## config.mk

```make
export PLATFORM = ihp-sg13g2
export DESIGN_NAME = button_conditioner
export DESIGN_NICKNAME = d
export VERILOG_FILES = /design/src/rtl/button_pkg.sv /design/src/rtl/button_channel.sv /design/src/rtl/button_conditioner.sv
export SDC_FILE = /design/constraint.sdc
export NUM_CORES = 1
export LEC_CHECK = 0
export ABC_CLOCK_PERIOD_IN_PS = 1920
export BUFFER_PORTS_ARGS = -buffer_cell sg13g2_buf_4
export CORE_MARGIN = 20
export CORE_UTILIZATION = 40
export CTS_BUF_LIST = sg13g2_buf_8
export DETAILED_ROUTE_END_ITERATION = 10
export GPL_TIMING_DRIVEN = 0
export PLACE_DENSITY = 0.63
export SYNTH_ARGS = -nofsm -noshare
export SYNTH_HDL_FRONTEND = slang
export SYNTH_HIERARCHICAL = 1
export SYNTH_SLANG_ARGS = --single-unit
```

## constraint.sdc

```tcl
create_clock -name clk -period 1.92 [get_ports clk]
set_input_delay 0.096 -clock clk [delete_from_list [all_inputs] [get_ports clk]]
set_output_delay 0.096 -clock clk [all_outputs]
set_load 0.01 [all_outputs]
```

## src/rtl/button_pkg.sv

```systemverilog
// Shared constants, hold-state encoding and sizing helpers for the button
// input stage.
package button_pkg;

  localparam int CLK_HZ      = 12_000_000;
  localparam int DEBOUNCE_MS = 20;
  localparam int LONG_MS     = 1000;
  localparam int REPEAT_MS   = 250;

  typedef enum logic [1:0] {
    IDLE,
    HELD,
    LONG
  } hold_state_e;

  function automatic int ms_to_cycles(input int ms);
    return (CLK_HZ / 1000) * ms;
  endfunction

  // A zero-valued limit still needs a 1-bit counter to stay legal.
  function automatic int cnt_width(input int max_val);
    return (max_val > 0) ? $clog2(max_val + 1) : 1;
  endfunction

endpackage

```

## src/rtl/button_channel.sv

```systemverilog
// One button: 2-flop synchroniser, debounce counter, press/release edge
// pulses and the IDLE/HELD/LONG hold FSM that emits long and repeat pulses.
module button_channel
  import button_pkg::*;
#(
  parameter int ACTIVE_LOW      = 1,
  parameter int DEBOUNCE_CYCLES = 4,
  parameter int LONG_CYCLES     = 20,
  parameter int REPEAT_CYCLES   = 5
) (
  input  logic clk,
  input  logic rst_n,
  input  logic i_raw,
  output logic o_level,
  output logic o_press,
  output logic o_release,
  output logic o_long,
  output logic o_repeat
);

  localparam int DW = cnt_width(DEBOUNCE_CYCLES);
  localparam int HW = cnt_width((LONG_CYCLES > REPEAT_CYCLES) ? LONG_CYCLES : REPEAT_CYCLES);
  localparam logic            PIN_IDLE  = logic'(ACTIVE_LOW != 0);
  localparam logic [DW-1:0]   DB_LAST   = DW'(DEBOUNCE_CYCLES - 1);
  localparam logic [HW-1:0]   LONG_LAST = HW'(LONG_CYCLES - 1);
  localparam logic [HW-1:0]   REP_LAST  = HW'((REPEAT_CYCLES > 0) ? REPEAT_CYCLES - 1 : 0);

  logic          r_sync1, r_sync2, r_level, r_press, r_release, r_long, r_repeat;
  logic [DW-1:0] r_db_cnt;
  logic [HW-1:0] r_hold_cnt;
  hold_state_e   r_state;

  logic w_p, w_toggle, w_rise, w_fall;

  assign w_p      = r_sync2 ^ PIN_IDLE;
  assign w_toggle = (w_p != r_level) && (r_db_cnt == DB_LAST);
  assign w_rise   = w_toggle & w_p;
  assign w_fall   = w_toggle & ~w_p;

  // Sync flops reset to the idle pin level so reset exit never looks like an edge.
  always_ff @(posedge clk or negedge rst_n) begin
    if (!rst_n) begin
      r_sync1   <= PIN_IDLE;
      r_sync2   <= PIN_IDLE;
      r_level   <= 1'b0;
      r_db_cnt  <= '0;
      r_press   <= 1'b0;
      r_release <= 1'b0;
    end else begin
      r_sync1   <= i_raw;
      r_sync2   <= r_sync1;
      r_press   <= w_rise;
      r_release <= w_fall;
      if (w_p == r_level) begin
        r_db_cnt <= '0;
      end else if (w_toggle) begin
        r_level  <= w_p;
        r_db_cnt <= '0;
      end else begin
        r_db_cnt <= r_db_cnt + DW'(1);
      end
    end
  end

  // A release on the same edge as a long/repeat threshold suppresses that pulse.
  always_ff @(posedge clk or negedge rst_n) begin
    if (!rst_n) begin
      r_state    <= IDLE;
      r_hold_cnt <= '0;
      r_long     <= 1'b0;
      r_repeat   <= 1'b0;
    end else begin
      r_long   <= 1'b0;
      r_repeat <= 1'b0;
      if (w_fall) begin
        r_state    <= IDLE;
        r_hold_cnt <= '0;
      end else begin
        case (r_state)
          IDLE: begin
            if (w_rise) begin
              r_state    <= HELD;
              r_hold_cnt <= '0;
            end
          end
          HELD: begin
            if (r_hold_cnt == LONG_LAST) begin
              r_long     <= 1'b1;
              r_state    <= LONG;
              r_hold_cnt <= '0;
            end else begin
              r_hold_cnt <= r_hold_cnt + HW'(1);
            end
          end
          LONG: begin
            if (REPEAT_CYCLES > 0) begin
              if (r_hold_cnt == REP_LAST) begin
                r_repeat   <= 1'b1;
                r_hold_cnt <= '0;
              end else begin
                r_hold_cnt <= r_hold_cnt + HW'(1);
              end
            end
          end
          default: begin
            r_state    <= IDLE;
            r_hold_cnt <= '0;
          end
        endcase
      end
    end
  end

  assign o_level   = r_level;
  assign o_press   = r_press;
  assign o_release = r_release;
  assign o_long    = r_long;
  assign o_repeat  = r_repeat;

endmodule

```

## src/rtl/button_conditioner.sv

```systemverilog
// Raw push-button pins in, clean clk-synchronous level and event pulses out;
// one independent button_channel per pin.
module button_conditioner
  import button_pkg::*;
#(
  parameter int NUM_BTN         = 2,
  parameter int ACTIVE_LOW      = 1,
  parameter int DEBOUNCE_CYCLES = ms_to_cycles(DEBOUNCE_MS),
  parameter int LONG_CYCLES     = ms_to_cycles(LONG_MS),
  parameter int REPEAT_CYCLES   = ms_to_cycles(REPEAT_MS)
) (
  input  logic               clk,
  input  logic               rst_n,
  input  logic [NUM_BTN-1:0] btn_raw,
  output logic [NUM_BTN-1:0] btn_level,
  output logic [NUM_BTN-1:0] btn_press,
  output logic [NUM_BTN-1:0] btn_release,
  output logic [NUM_BTN-1:0] btn_long,
  output logic [NUM_BTN-1:0] btn_repeat
);

  for (genvar g = 0; g < NUM_BTN; g++) begin : g_ch
    button_channel #(
      .ACTIVE_LOW      (ACTIVE_LOW),
      .DEBOUNCE_CYCLES (DEBOUNCE_CYCLES),
      .LONG_CYCLES     (LONG_CYCLES),
      .REPEAT_CYCLES   (REPEAT_CYCLES)
    ) u_ch (
      .clk       (clk),
      .rst_n     (rst_n),
      .i_raw     (btn_raw[g]),
      .o_level   (btn_level[g]),
      .o_press   (btn_press[g]),
      .o_release (btn_release[g]),
      .o_long    (btn_long[g]),
      .o_repeat  (btn_repeat[g])
    );
  end

endmodule

```

### After elaboration in Yosys (flattened, before gate mapping)

Cells that the tools add are included.

* bits in registers: 102
* bits in latches: 0
* bits in writable memories: 0
* bits in read-only memories: 0
* input port bits: 4
* memories: 0

* add/sub/neg operators: 4
* $mul: 0
* divide/modulo/power cells: 0
* magnitude comparators: 0
* eq/ne operators: 20
* shifts and indexed selects: 0
* muxes and demuxes: 34
* bitwise gates (word level): 8
* reduce and logical (&&, ||, !) cells: 8

Operators by type and width (number)
* $mux W24: 8
* $pmux W24 S3: 2
* $mux W18: 4
* $add A24 B1 Y24 const B: 2
* $eq A24 B22 Y1 const B: 2
* $eq A24 B24 Y1 const B: 2
* $add A18 B1 Y18 const B: 2
* $eq A18 B18 Y1 const B: 2
* $mux W1: 12
* $mux W2: 6
* $ne A3 B1 Y1 const B: 4
* $pmux W2 S3: 2
* $reduce_and A3 Y1: 2
* $and A1 B1 Y1: 4
* $eq A2 B1 Y1 const B: 2
* $eq A2 B2 Y1 const B: 2
* $logic_not A2 Y1: 2
* $ne A2 B1 Y1 const B: 2
* $not A1 Y1: 4
* $reduce_and A2 Y1: 2
* $eq A1 B1 Y1: 2
* $logic_and A1 B1 Y1: 2
* $ne A1 B1 Y1: 2

### Longest topological paths before layout

Gate-level depths: netlist of the first run.

* word-level depth: 7
* depth in mapped cells: 8
* mapped depth without buffers: 5

### Modules after synthesis

The synthesis of the first run kept the hierarchy.

By module, submodules not included
* button_channel: times used 2, cells each 288, area an instance 4882.6 um^2, seq. area each 2498.4 um^2

### Worst setup path after synthesis of the first run

No wires, ideal clock.

* path kind: register -> register
* start point: register g_ch[0].u_ch.r_hold_cnt[0]
* end point: register g_ch[0].u_ch.r_hold_cnt[21]
* data arrival time: 1165 ps
* required time: 1792 ps
* slack: 627 ps
* stages on the path, launching flop included: 9
* path buffers: 3
* period minus slack after synthesis: 1293 ps
* path through: dfrbpq_1 > and4_1 > buf_2 > and4_1 > buf_2 > buf_2 > nand4_1 > or3_1 > a21oi_1

* word-level cells in the longest chain between the ends: 4

RTL lines
* start, declared: RTL line button_channel.sv:30 `logic [HW-1:0] r_hold_cnt;`
* start signal, assigned: RTL line button_channel.sv:92 `r_hold_cnt <= r_hold_cnt + HW'(1);`
* start signal, assigned: RTL line button_channel.sv:101 `r_hold_cnt <= r_hold_cnt + HW'(1);`
* $add A24 B1 Y24, or another cell as far along: RTL line button_channel.sv:92, button_channel.sv:101
* $mux W24 (on tied branches): RTL line button_channel.sv:97, button_channel.sv:87
* $pmux W24 S3 (*): RTL line button_channel.sv:79 `case (r_state)`
* $mux W24 (*): RTL line button_channel.sv:75 `if (w_fall) begin`

Every way passes the cells marked *; elsewhere a longest branch is shown, timed or not.
A chain may end at the register's enable or synchronous reset.

### Final worst setup path of the first run

* start point: register g_ch[1].u_ch.r_sync2
* end point: register g_ch[1].u_ch.r_hold_cnt[16]

* word-level cells in the longest chain between the ends: 5

RTL lines
* start, declared: RTL line button_channel.sv:28 `logic r_sync1, r_sync2, r_level, r_press, r_release, r_long, r_repeat;`
* start signal, assigned: RTL line button_channel.sv:51 `r_sync2 <= r_sync1;`
* $not A1 Y1 (no source line)
* $ne A1 B1 Y1: RTL line button_channel.sv:36 `assign w_toggle = (w_p != r_level) && (r_db_cnt == DB_LAST);`
* $logic_and A1 B1 Y1: RTL line button_channel.sv:36
* $and A1 B1 Y1 (on tied branches): RTL line button_channel.sv:38, button_channel.sv:37
* $ne A3 B1 Y1 (no source line) or $mux W24 (tied branches)
* end signal, assigned: RTL line button_channel.sv:92
* end signal, assigned: RTL line button_channel.sv:101
* end, declared: RTL line button_channel.sv:30

Several ways; a longest one is shown, not always the timed one.

==> summary.log, run 1 <==
[floorplanning] die width 196.2 um
[drt] routed wire length 16640 um
[cts] Num CTS Buffers 17
[cells_and_area] Total Nets Final 656
[cts] clock slew seen by the registers of the worst setup and hold paths 0.03 ns
[placed_design] final HPWL from detailed placement 12180 um
[cts] maximum buffer depth of the clock tree 2
[power_and_ir_drop] net switching power 0.5822 mW
[drt] routed wire length on Metal3 7003 um
[worst_setup_path] critical path startpoint category flop
[floorplanning] std cell rows 40
[worst_setup_path] element type at the critical path end flop
[worst_setup_path] arrival time of data at the critical path endpoint 1.84 ns
[floorplanning] tap cells 0
[sta] Rel. slew slack 85.25%
[synth] Yosys warning count 5
[cts] clock tree from TritonCTS done
[synth] nets in the synthesized netlist 580
[drt] number of vias per cell 6.758
[drt] total length of routed Metal4 wires 462 um
[synth] synthesized instance count 576
[synth] register area share after synthesis 51.17%
[cells_and_area] most common library cell in the layout ignoring fill and taps sg13g2_dfrbpq_1
[global_route] first-pass GRT wire length 27440 um
[sta] Hold Worst Slack 0.1948 ns
[cells_and_area] fraction of final layout cells with drive strength greater than 1 7.121%
[worst_setup_path] Data required, critical path 2.01 ns
[placed_design] number of buffers added on ports 13
[sta] Layout Skew 0.003225 ns
[cts] worst skew pair latency 0.23 ns
[global_route] global route overflow 0
[cells_and_area] utilization after layout 45.57%
[global_route] via count of the first global-routing pass 4511
[sta] Final setup viols 0
[worst_setup_path] maximum fanout encountered on the critical timing path 8
[drt] remaining design rule violation count 0
[global_route] Tot GR Track Use 5.894%
[cells_and_area] relative area change from synthesis to final layout 10.07%
[power_and_ir_drop] part of the total power dissipated in sequential elements 69.8%
[cells_and_area] diode count 0
[synth] Yosys cell types 28
[cts] Clock Tree Root sg13g2_buf_8
[cts] CTS sink cnt 102
[drt] wl on Metal2 9161 um
[floorplanning] Core ar. 0.02359 mm^2
[run_status] violations in the final reports fanout limit
[cts] # resized after CTS 0
[global_route] initial antenna violation count 0
[sta] pins over their fanout limit 1
[power_and_ir_drop] leakage power total 853.1 nW
[sta] total count of hold-check failures in the final report 0
[floorplanning] Vert. Die Dim 196.2 um
[drt] DRT antenna net count 0
[worst_setup_path] type of the setup path with the least slack flop to flop
[cells_and_area] total of fill cells in the finished design 1376
[placed_design] placer congestion estimate 0.4644
[synth] dominant cells by area after synthesis sg13g2_dfrbpq_1, sg13g2_nand4_1, sg13g2_o21ai_1
[cts] number of H-tree levels 4
[synth] portion of synthesized cell area occupied by the leading cell type 51.17%
[power_and_ir_drop] Tot Pwr 4.147 mW
[synth] Syn Std Cell Area 0.009765 mm^2
[power_and_ir_drop] areal power density over the cells 385.8 mW/mm^2
[floorplanning] initial core utilization 41.40%
[drt] total iterations of the first detailed-routing run 4
[worst_hold_path] min-delay worst type flop to flop
[power_and_ir_drop] maximum resistive drop on vdd 5.230 mV
[global_route] maximum number of pins on one net before global-route repair 17
[power_and_ir_drop] internal power 3.564 mW
[sta] RSZ-0062 raised after global routing false
[sta] Max Freq 0.5704 GHz
[run_status] result of the run complete, but fails checks
[synth] flops & latches, synth 102
[sta] setup_tns 0 ns
[synth] Mean Syn Cell Area 16.95 um^2
[sta] Worst Tran Pin Value 0.3698 ns
[drt] Avg WL per Cell 25.20 um
[sta] minimum period implied by the final worst setup slack 1.753 ns
[job] number of max-cap violations 0
[power_and_ir_drop] combinational fraction of design power 1.5%
[drt] initial drt markers 220
[cells_and_area] most frequent cells in the layout sg13g2_dfrbpq_1, sg13g2_buf_1, sg13g2_nor2_1, sg13g2_o21ai_1, sg13g2_nand4_1
[power_and_ir_drop] switching power as a share of total power 14.04%
[sta] portion of the clock cycle consumed by the worst path in the final layout 91.30%
[sta] final number of max-transition violations 0
[power_and_ir_drop] clock group share of total power 28.7%
[synth] area leader, netlist sg13g2_dfrbpq_1
[drt] overall via count from detail_route 4460
[floorplanning] I/O Pins 14
[floorplanning] die footprint 0.03851 mm^2
==> power groups by stage <==
stage               clock [mW]  combinational [mW]  sequential [mW]
CTS                       1.23              0.0635             2.89
floorplan                    0              0.0146             2.92
global route              1.30              0.0700             2.89
global placement             0              0.0486             2.92
detailed placement           0              0.0603             2.92
finish                    1.19              0.0612             2.89
==> cell type report <==
class	instances	area, um^2	area share, %
Inverter	12	65.32	0.6077
Timing Repair Buffer	57	528.0	4.912
Clock inverter	10	54.43	0.5064
Clock buffer	17	401.0	3.731
Multi-Input combinational cell	438	4485	41.73
Sequential cell	102	4997	46.49
Buffer	24	217.7	2.026
==> registers in the layout (all words and copies together), names as in the netlist <==
name                  cells
g_ch.u_ch/r_sync2         2
g_ch.u_ch/o_level         2
g_ch.u_ch/r_sync1         2
g_ch.u_ch/r_db_cnt       36
g_ch.u_ch/r_state         4
g_ch.u_ch/o_repeat        2
g_ch.u_ch/r_hold_cnt     48
g_ch.u_ch/o_press         2
g_ch.u_ch/o_release       2
g_ch.u_ch/o_long          2
==> worst max-delay path: stages, from the launching register on <==
cell and delay, ns:
sg13g2_dfrbpq_1 0.23, sg13g2_xnor2_1 0.17, sg13g2_nor4_2 0.36, sg13g2_a21oi_2 0.27, sg13g2_buf_4 0.14, sg13g2_buf_1 0.16, sg13g2_or3_1 0.18, sg13g2_a21oi_1 0.10
==> metrics by stage <==
| step | worst slack, ns | instance area [um^2] | cells |
|---|---|---|---|
| final | 0.1670 | 10750 | 660 |
| after global routing | 0.01177 | 10750 | 660 |
| after CTS | 0.1513 | 10700 | 654 |
| after floorplan | 0.6269 | 9765 | 576 |
| after detailed placement | 0.1836 | 10220 | 625 |
| after global placement | 0.3882 | 9954 | 589 |
==> what timing repair did <==
action                     in CTS  in global routing
setup endpoints to repair       0                  7
hold endpoints to repair        2                  0
hold buffers                    2                  0
setup buffers                   0                  6
==> cell families (layout without fill, tap and decap cells) <==
kind of cell / count (synthesis) / after routing / share of synthesized area [%]
AND/OR/NAND/NOR: 290 / 290 / 29.06
multiplexers: 4 / 4 / 0.7432
flip-flops: 102 / 102 / 51.17
AO/OA/AOI/OAI: 102 / 102 / 9.885
buffers and inverters: 36 / 120 / 2.899
XOR/XNOR: 42 / 42 / 6.243
==> synthesized netlist by cell type <==
library cell and number:
sg13g2_nor3_1 10, sg13g2_buf_2 8, sg13g2_a21oi_1 42, sg13g2_and4_1 12, sg13g2_or3_1 28, sg13g2_nand4_1 44
sg13g2_or4_1 2, sg13g2_a21o_1 8, sg13g2_nand2_1 34, sg13g2_buf_4 4, sg13g2_o21ai_1 50, sg13g2_and3_1 12
sg13g2_xnor2_1 14, sg13g2_or2_1 14, sg13g2_nand2b_1 10, sg13g2_nor4_1 10, sg13g2_nor2_1 50, sg13g2_buf_1 12
sg13g2_mux2_1 4, sg13g2_dfrbpq_1 102, sg13g2_nand3b_1 4, sg13g2_and2_1 24, sg13g2_nand3_1 30, sg13g2_nor4_2 2
sg13g2_inv_1 12, sg13g2_xor2_1 28, sg13g2_a21oi_2 2, sg13g2_nor2b_1 4
==> path summary, 6_finish.rpt <==
check / start / end / slack [ns] / depth (start not counted)
min reg2reg: g_ch[1].u_ch/r_sync1 / g_ch[1].u_ch/r_sync2 / 0.19 / 0
min in group asynchronous: rst_n / g_ch[1].u_ch/r_hold_cnt[7] / 0.45 / 3
max reg2reg: g_ch[1].u_ch/r_sync2 / g_ch[1].u_ch/r_hold_cnt[16] / 0.17 / 7
min: g_ch[1].u_ch/r_sync1 / g_ch[1].u_ch/r_sync2 / 0.19 / 0
max in group asynchronous: rst_n / g_ch[1].u_ch/r_db_cnt[13] / 1.10 / 4
max: g_ch[1].u_ch/r_sync2 / g_ch[1].u_ch/r_hold_cnt[16] / 0.17 / 7
==> layer usage <==
layer   part of all wire [%]  GRT usage (%)
Metal5                 0.048              0
Metal4                   2.8        0.02294
Metal3                    42          9.178
Metal2                    55          15.04
Note: power is estimated with default switching activity, not from simulation.
==> inputs of run 2 (changes only) <==
Settings changed: CTS_BUF_LIST sg13g2_buf_8 to sg13g2_buf_16.
==> summary.log, run 2 (same netlist as run 1, synthesis figures left out) <==
[sta] final number of max-transition violations 0
[worst_setup_path] critical register-to-register path endpoint g_ch[1].u_ch/r_hold_cnt[16]
[cts] maximum buffer depth of the clock tree 2
[worst_setup_path] arrival time of data at the critical path endpoint 1.81 ns
[job] number of max-cap violations 0
[worst_setup_path] worst setup path endpoint g_ch[1].u_ch/r_hold_cnt[16]
[placed_design] final HPWL from detailed placement 12180 um
[cts] clock tree from TritonCTS done
[global_route] Tot GR Track Use 5.853%
[cts] CTS sink cnt 102
[worst_setup_path] highest-delay cell along the critical path sg13g2_nor4_2
[cells_and_area] flip-flop count of the largest register after layout 48
[cells_and_area] most frequent cells in the layout sg13g2_dfrbpq_1, sg13g2_buf_1, sg13g2_nor2_1, sg13g2_o21ai_1, sg13g2_nand4_1
[sta] pins over their fanout limit 1
[sta] Rel. slew slack 84.94%
[cells_and_area] register with the highest flop count g_ch.u_ch/r_hold_cnt
[cells_and_area] Total Nets Final 656
[worst_setup_path] reg-to-reg critical path startpoint g_ch[1].u_ch/r_sync2
[power_and_ir_drop] Tot Pwr 4.881 mW
[global_route] global route overflow 0
[cts] Clock Tree Root sg13g2_buf_16
[sta] RSZ-0062 raised after global routing false
[drt] DRT antenna net count 0
[drt] routed wire length 16560 um
[drt] overall via count from detail_route 4486
[worst_setup_path] maximum fanout encountered on the critical timing path 8
[cells_and_area] diode count 0
[sta] minimum period implied by the final worst setup slack 1.739 ns
[drt] total iterations of the first detailed-routing run 4
[global_route] first-pass GRT wire length 27340 um
[worst_hold_path] min-delay worst type flop to flop
[global_route] via count of the first global-routing pass 4518
[cells_and_area] relative area change from synthesis to final layout 13.86%
[worst_setup_path] element type at the critical path end flop
[cells_and_area] fraction of final layout cells with drive strength greater than 1 7.121%
[worst_setup_path] Worst Reg2Reg Path Length in Cells 7
[run_status] result of the run complete, but fails checks
[placed_design] placer congestion estimate 0.4644
[worst_setup_path] critical path startpoint category flop
[power_and_ir_drop] areal power density over the cells 439.0 mW/mm^2
[sta] portion of the clock cycle consumed by the worst path in the final layout 90.60%
[global_route] maximum number of pins on one net before global-route repair 17
[drt] wl on Metal2 9068 um
[sta] total count of hold-check failures in the final report 0
[cts] Num CTS Buffers 17
[drt] total length of routed Metal4 wires 476 um
[floorplanning] tap cells 0
[run_status] violations in the final reports fanout limit
[worst_setup_path] type of the setup path with the least slack flop to flop
[power_and_ir_drop] leakage power total 842.4 nW
[worst_setup_path] Critical Path Max Stage Delay 0.36 ns
[cts] # resized after CTS 0
[floorplanning] die width 196.2 um
[floorplanning] die footprint 0.03851 mm^2
[worst_setup_path] Data required, critical path 1.99 ns
[cts] number of H-tree levels 4
[drt] routed wire length on Metal3 6983 um
[power_and_ir_drop] maximum resistive drop on vdd 4.967 mV
[cts] worst skew pair latency 0.22 ns
[drt] initial drt markers 230
[sta] Final setup viols 0
[sta] Max Freq 0.5749 GHz
[drt] number of vias per cell 6.797
[placed_design] number of buffers added on ports 13
[sta] Worst Tran Pin Value 0.3777 ns
[floorplanning] Vert. Die Dim 196.2 um
[global_route] initial antenna violation count 0
[floorplanning] std cell rows 40
[sta] setup_tns 0 ns
[cells_and_area] largest registers g_ch.u_ch/r_hold_cnt (48), g_ch.u_ch/r_db_cnt (36), g_ch.u_ch/r_state (4)
[worst_setup_path] worst reg2reg setup slack 0.18 ns
[cells_and_area] total of fill cells in the finished design 1342
[floorplanning] I/O Pins 14
[floorplanning] Core ar. 0.02359 mm^2
[sta] Layout Skew 0.006562 ns
[drt] remaining design rule violation count 0
[drt] Avg WL per Cell 25.09 um
[cells_and_area] most common library cell in the layout ignoring fill and taps sg13g2_dfrbpq_1
[cts] clock slew seen by the registers of the worst setup and hold paths 0.03 ns
[worst_setup_path] Crit. Startpoint g_ch[1].u_ch/r_sync2
[floorplanning] initial core utilization 41.40%
[worst_setup_path] CP cell instances xnor2_1 -> nor4_2 -> a21oi_2 -> buf_4 -> buf_1 -> or3_1 -> a21oi_1
run 2: cell count changes in the layout (fill, tap and decap cells not counted):
| cell | delta |
|---|---|
| sg13g2_buf_8 | -17 |
| sg13g2_buf_16 | +17 |
run 2: per-stage QoR:
step                util [%]  cells  setup WS, ns  hold slack, ns  cell area [um^2]
global route           47.14    660      0.009989          0.1968             11120
global placement       42.20    589        0.3882          0.1878              9954
CTS                    46.95    654        0.1440          0.1947             11070
finish                 47.14    660        0.1805          0.1926             11120
floorplan                  -    576        0.6269          0.1468              9765
detailed placement     43.31    625        0.1836          0.1870             10220
run 2: worst min path at each step:
stage                                     from                   end  slack [ns]  depth (start not counted)
after detailed placement  g_ch[1].u_ch/r_sync1  g_ch[1].u_ch/r_sync2        0.19                          0
after floorplan                     btn_raw[0]  g_ch[0].u_ch/r_sync1        0.15                          1
after global placement    g_ch[0].u_ch/r_sync1  g_ch[0].u_ch/r_sync2        0.19                          0
after CTS                 g_ch[1].u_ch/r_sync1  g_ch[1].u_ch/r_sync2        0.19                          0
final                     g_ch[1].u_ch/r_sync1  g_ch[1].u_ch/r_sync2        0.19                          0
after global routing      g_ch[1].u_ch/r_sync1  g_ch[1].u_ch/r_sync2        0.20                          0
run 2: critical path: cells and delay by family, from the launching register on:
family	cells	cell delay (ns)
buf+inv	2	0.30
xor+xnor	1	0.19
simple gates	2	0.54
flops	1	0.21
compound gates	2	0.36
run 2: what timing repair did:
item | CTS | global route
endpoints found under the hold margin | 2 | 0
setup buffers | 0 | 6
endpoints found under the setup margin | 0 | 6
hold buffers | 2 | 0
run 2: per-layer routing:
| layer | part of all wire (%) | global-route usage, % | vias to the layer above |
|---|---|---|---|
| Metal4 | 2.9 | 0.03442 | 6 |
| Metal1 | - | - | 2309 |
| Metal5 | 0.19 | 0 | - |
| Metal3 | 42 | 9.063 | 115 |
| Metal2 | 55 | 14.99 | 2056 |
run 2: cell type report:
class                           instances  area (um^2)  area share, %
Inverter                               12        65.32         0.5875
Clock buffer                           17        771.1          6.935
Clock inverter                         10        54.43         0.4896
Timing Repair Buffer                   57        528.0          4.749
Multi-Input combinational cell        438         4485          40.34
Sequential cell                       102         4997          44.94
Buffer                                 24        217.7          1.958
run 2: power breakdown:
part | total [mW] | internal [mW] | switching [mW]
Combinational | 0.0614 | 0.0184 | 0.0430
Clock | 1.92 | 1.29 | 0.626
Sequential | 2.90 | 2.89 | 0.00971
==> inputs of run 3 (changes only) <==
Settings changed: ABC_CLOCK_PERIOD_IN_PS 1920 to 1700, SYNTH_HIERARCHICAL 1 to unset.
Clock period 1.92 ns to 1.7 ns, I/O delays scaled along.
==> summary.log, run 3 <==
[placed_design] number of buffers added on ports 13
[sta] Layout Skew 0.008689 ns
[power_and_ir_drop] switching power as a share of total power 14.18%
[synth] area leader, netlist sg13g2_dfrbpq_1
[cts] clock tree from TritonCTS done
[drt] number of vias per cell 6.291
[power_and_ir_drop] clock group share of total power 39.5%
[cells_and_area] relative area change from synthesis to final layout 15.95%
[sta] Worst Tran Pin Value 0.3781 ns
[placed_design] final HPWL from detailed placement 11960 um
[global_route] via count of the first global-routing pass 4309
[synth] Yosys warning count 1
[placed_design] DP Area 0.01026 mm^2
[power_and_ir_drop] net switching power 0.7845 mW
[run_status] result of the run complete, but fails checks
[placed_design] worst-case setup slack after placement -0.2504 ns
[floorplanning] die width 196.9 um
[sta] portion of the clock cycle consumed by the worst path in the final layout 101.1%
[cts] CTS sink cnt 102
[global_route] initial antenna violation count 0
[drt] DRT antenna net count 0
[sta] final number of max-transition violations 0
[sta] minimum period implied by the final worst setup slack 1.719 ns
[global_route] Tot GR Track Use 5.788%
[worst_setup_path] critical path startpoint category flop
[synth] portion of synthesized cell area occupied by the leading cell type 50.77%
[cts] worst skew pair latency 0.22 ns
[cells_and_area] largest registers g_ch.u_ch.r_hold_cnt (48), g_ch.u_ch.r_db_cnt (36), g_ch.u_ch.r_state (4)
[floorplanning] initial core utilization 41.60%
[worst_setup_path] type of the setup path with the least slack flop to flop
[power_and_ir_drop] maximum resistive drop on vdd 6.618 mV
[cts] Clock Tree Root sg13g2_buf_16
[global_route] global route overflow 0
[synth] most used flip-flop cell after synthesis sg13g2_dfrbpq_1
[sta] RSZ-0062 raised after global routing true
[worst_setup_path] Data required, critical path 1.80 ns
[power_and_ir_drop] part of the total power dissipated in sequential elements 59.2%
[drt] initial drt markers 317
[power_and_ir_drop] areal power density over the cells 484.7 mW/mm^2
[worst_setup_path] maximum fanout encountered on the critical timing path 8
[cells_and_area] Total Nets Final 677
[sta] minimum setup slack in the final design -0.01899 ns
[synth] flops & latches, synth 102
[synth] Yosys cell types 31
[cells_and_area] utilization after layout 48.23%
[power_and_ir_drop] combinational fraction of design power 1.3%
[synth] synthesized instance count 590
[synth] most frequent cell after synthesis sg13g2_dfrbpq_1
[power_and_ir_drop] leakage power total 830.0 nW
[global_route] first-pass GRT wire length 26770 um
[drt] remaining design rule violation count 0
[drt] routed wire length 16540 um
[drt] overall via count from detail_route 4284
[floorplanning] die footprint 0.03875 mm^2
[worst_hold_path] min-delay worst type flop to flop
[cts] maximum buffer depth of the clock tree 2
[sta] Max Freq 0.5817 GHz
[floorplanning] Core ar. 0.02366 mm^2
[job] number of max-cap violations 0
[synth] dominant cells by area after synthesis sg13g2_dfrbpq_1, sg13g2_nor2_1, sg13g2_xor2_1
[cells_and_area] diode count 0
[synth] Mean Syn Cell Area 16.68 um^2
[synth] register area share after synthesis 50.77%
[worst_setup_path] arrival time of data at the critical path endpoint 1.82 ns
[floorplanning] I/O Pins 14
[synth] nets in the synthesized netlist 594
[floorplanning] std cell rows 40
[placed_design] placer congestion estimate 0.4650
[sta] pins over their fanout limit 1
[cells_and_area] most frequent cells in the layout sg13g2_dfrbpq_1, sg13g2_nor2_1, sg13g2_buf_1
[power_and_ir_drop] internal power 4.746 mW
[floorplanning] tap cells 0
[cts] Num CTS Buffers 17
[cells_and_area] register with the highest flop count g_ch.u_ch.r_hold_cnt
[worst_setup_path] element type at the critical path end flop
[global_route] maximum number of pins on one net before global-route repair 17
[power_and_ir_drop] Tot Pwr 5.531 mW
[cells_and_area] most common library cell in the layout ignoring fill and taps sg13g2_dfrbpq_1
[sta] total count of hold-check failures in the final report 0
[synth] Syn Std Cell Area 0.009841 mm^2
[floorplanning] Vert. Die Dim 196.9 um
[sta] setup_tns -0.01899 ns
[cells_and_area] flip-flop count of the largest register after layout 48
[drt] total iterations of the first detailed-routing run 4
[sta] Rel. slew slack 84.92%
[run_status] violations in the final reports fanout limit, setup timing
[cts] clock slew seen by the registers of the worst setup and hold paths 0.03 ns
[cells_and_area] fin area 0.01141 mm^2
[synth] most common library cells after synthesis sg13g2_dfrbpq_1, sg13g2_nor2_1, sg13g2_xor2_1
[drt] Avg WL per Cell 24.28 um
[cells_and_area] fraction of final layout cells with drive strength greater than 1 10.13%
[cts] number of H-tree levels 4
[sta] Final setup viols 1
==> run 3: changes by cell type after synthesis, sizes merged, moves of 10 or more <==
cell	change
a21oi	-10
and2	-16
buf	+22
inv	+15
nand4	-17
nor2	+34
nor3	+11
o21ai	-26
or3	-22
xnor2	+16
xor2	+10
==> run 3: cell type report <==
class | instances | area [um^2]
Clock inverter | 10 | 54.43
Inverter | 27 | 147.0
Sequential cell | 102 | 5000
Timing Repair Buffer | 65 | 696.7
Clock buffer | 17 | 771.1
Multi-Input combinational cell | 415 | 4249
Buffer | 45 | 491.7
Fill cell | 1370 | 12250
==> run 3: worst max-delay path: stages (launching register included) <==
cell and delay, ns:
sg13g2_dfrbpq_1 0.18, sg13g2_buf_8 0.07, sg13g2_nand4_1 0.15, sg13g2_or4_1 0.26, sg13g2_buf_8 0.10, sg13g2_o21ai_1 0.16
sg13g2_buf_8 0.13, sg13g2_buf_16 0.07, sg13g2_buf_16 0.07, sg13g2_buf_16 0.06, sg13g2_buf_1 0.06, sg13g2_nand3_1 0.09
sg13g2_xor2_1 0.13, sg13g2_nor2_1 0.06
==> run 3: layer usage <==
layer   global-route usage, %  vias up  routed length (um)
Metal1                      -     2237                   -
Metal2                  15.05     1967                9045
Metal3                  8.741       80                6998
Metal4                0.09150        0                 492
Metal5                      0        -                   0
==> run 3: power by group through the flow <==
| stage | registers (mW) | clock network [mW] | logic [mW] |
|---|---|---|---|
| finish | 3.27 | 2.19 | 0.0724 |
| detailed placement | 3.30 | 0 | 0.0712 |
| floorplan | 3.30 | 0 | 0.0189 |
| global placement | 3.30 | 0 | 0.0566 |
| global route | 3.27 | 2.29 | 0.0809 |
| CTS | 3.27 | 2.21 | 0.0744 |
==> run 3: path summary, 6_finish.rpt <==
path	start	endpoint	slack, ns	depth (start not counted)
setup / recovery	g_ch[1].u_ch.r_db_cnt[8]	g_ch[1].u_ch.r_hold_cnt[10]	-0.02	13
hold / removal	g_ch[0].u_ch.r_sync1	g_ch[0].u_ch.r_sync2	0.19	0
setup reg to reg	g_ch[1].u_ch.r_db_cnt[8]	g_ch[1].u_ch.r_hold_cnt[10]	-0.02	13
hold reg to reg	g_ch[0].u_ch.r_sync1	g_ch[0].u_ch.r_sync2	0.19	0
max in group asynchronous	rst_n	g_ch[0].u_ch.r_hold_cnt[0]	0.78	5
min in group asynchronous	rst_n	g_ch[0].u_ch.r_db_cnt[9]	0.35	3
==> run 3: kinds of logic after synthesis <==
kind of cell    count (synthesis)  share of synthesized area, %
compound gates                 71                         7.227
buf+inv                        73                         6.232
flops                         102                         50.77
xor+xnor                       68                         10.03
simple gates                  276                         25.74
==> run 3: per-stage QoR <==
stage,cells,hold slack [ns]
after floorplan,590,0.1358
after global placement,603,0.1853
after detailed placement,635,0.1850
after CTS,674,0.1922
after global routing,681,0.1927
final,681,0.1920
==> run 3: repair_timing <==
action / 4_1_cts / 5_1_grt
setup buffers: 11 / 9
resized for setup: 9 / 12
hold buffers: 2 / 0
setup endpoints to repair: 25 / 35
pin swaps: 6 / 9
hold endpoints to repair: 2 / 0
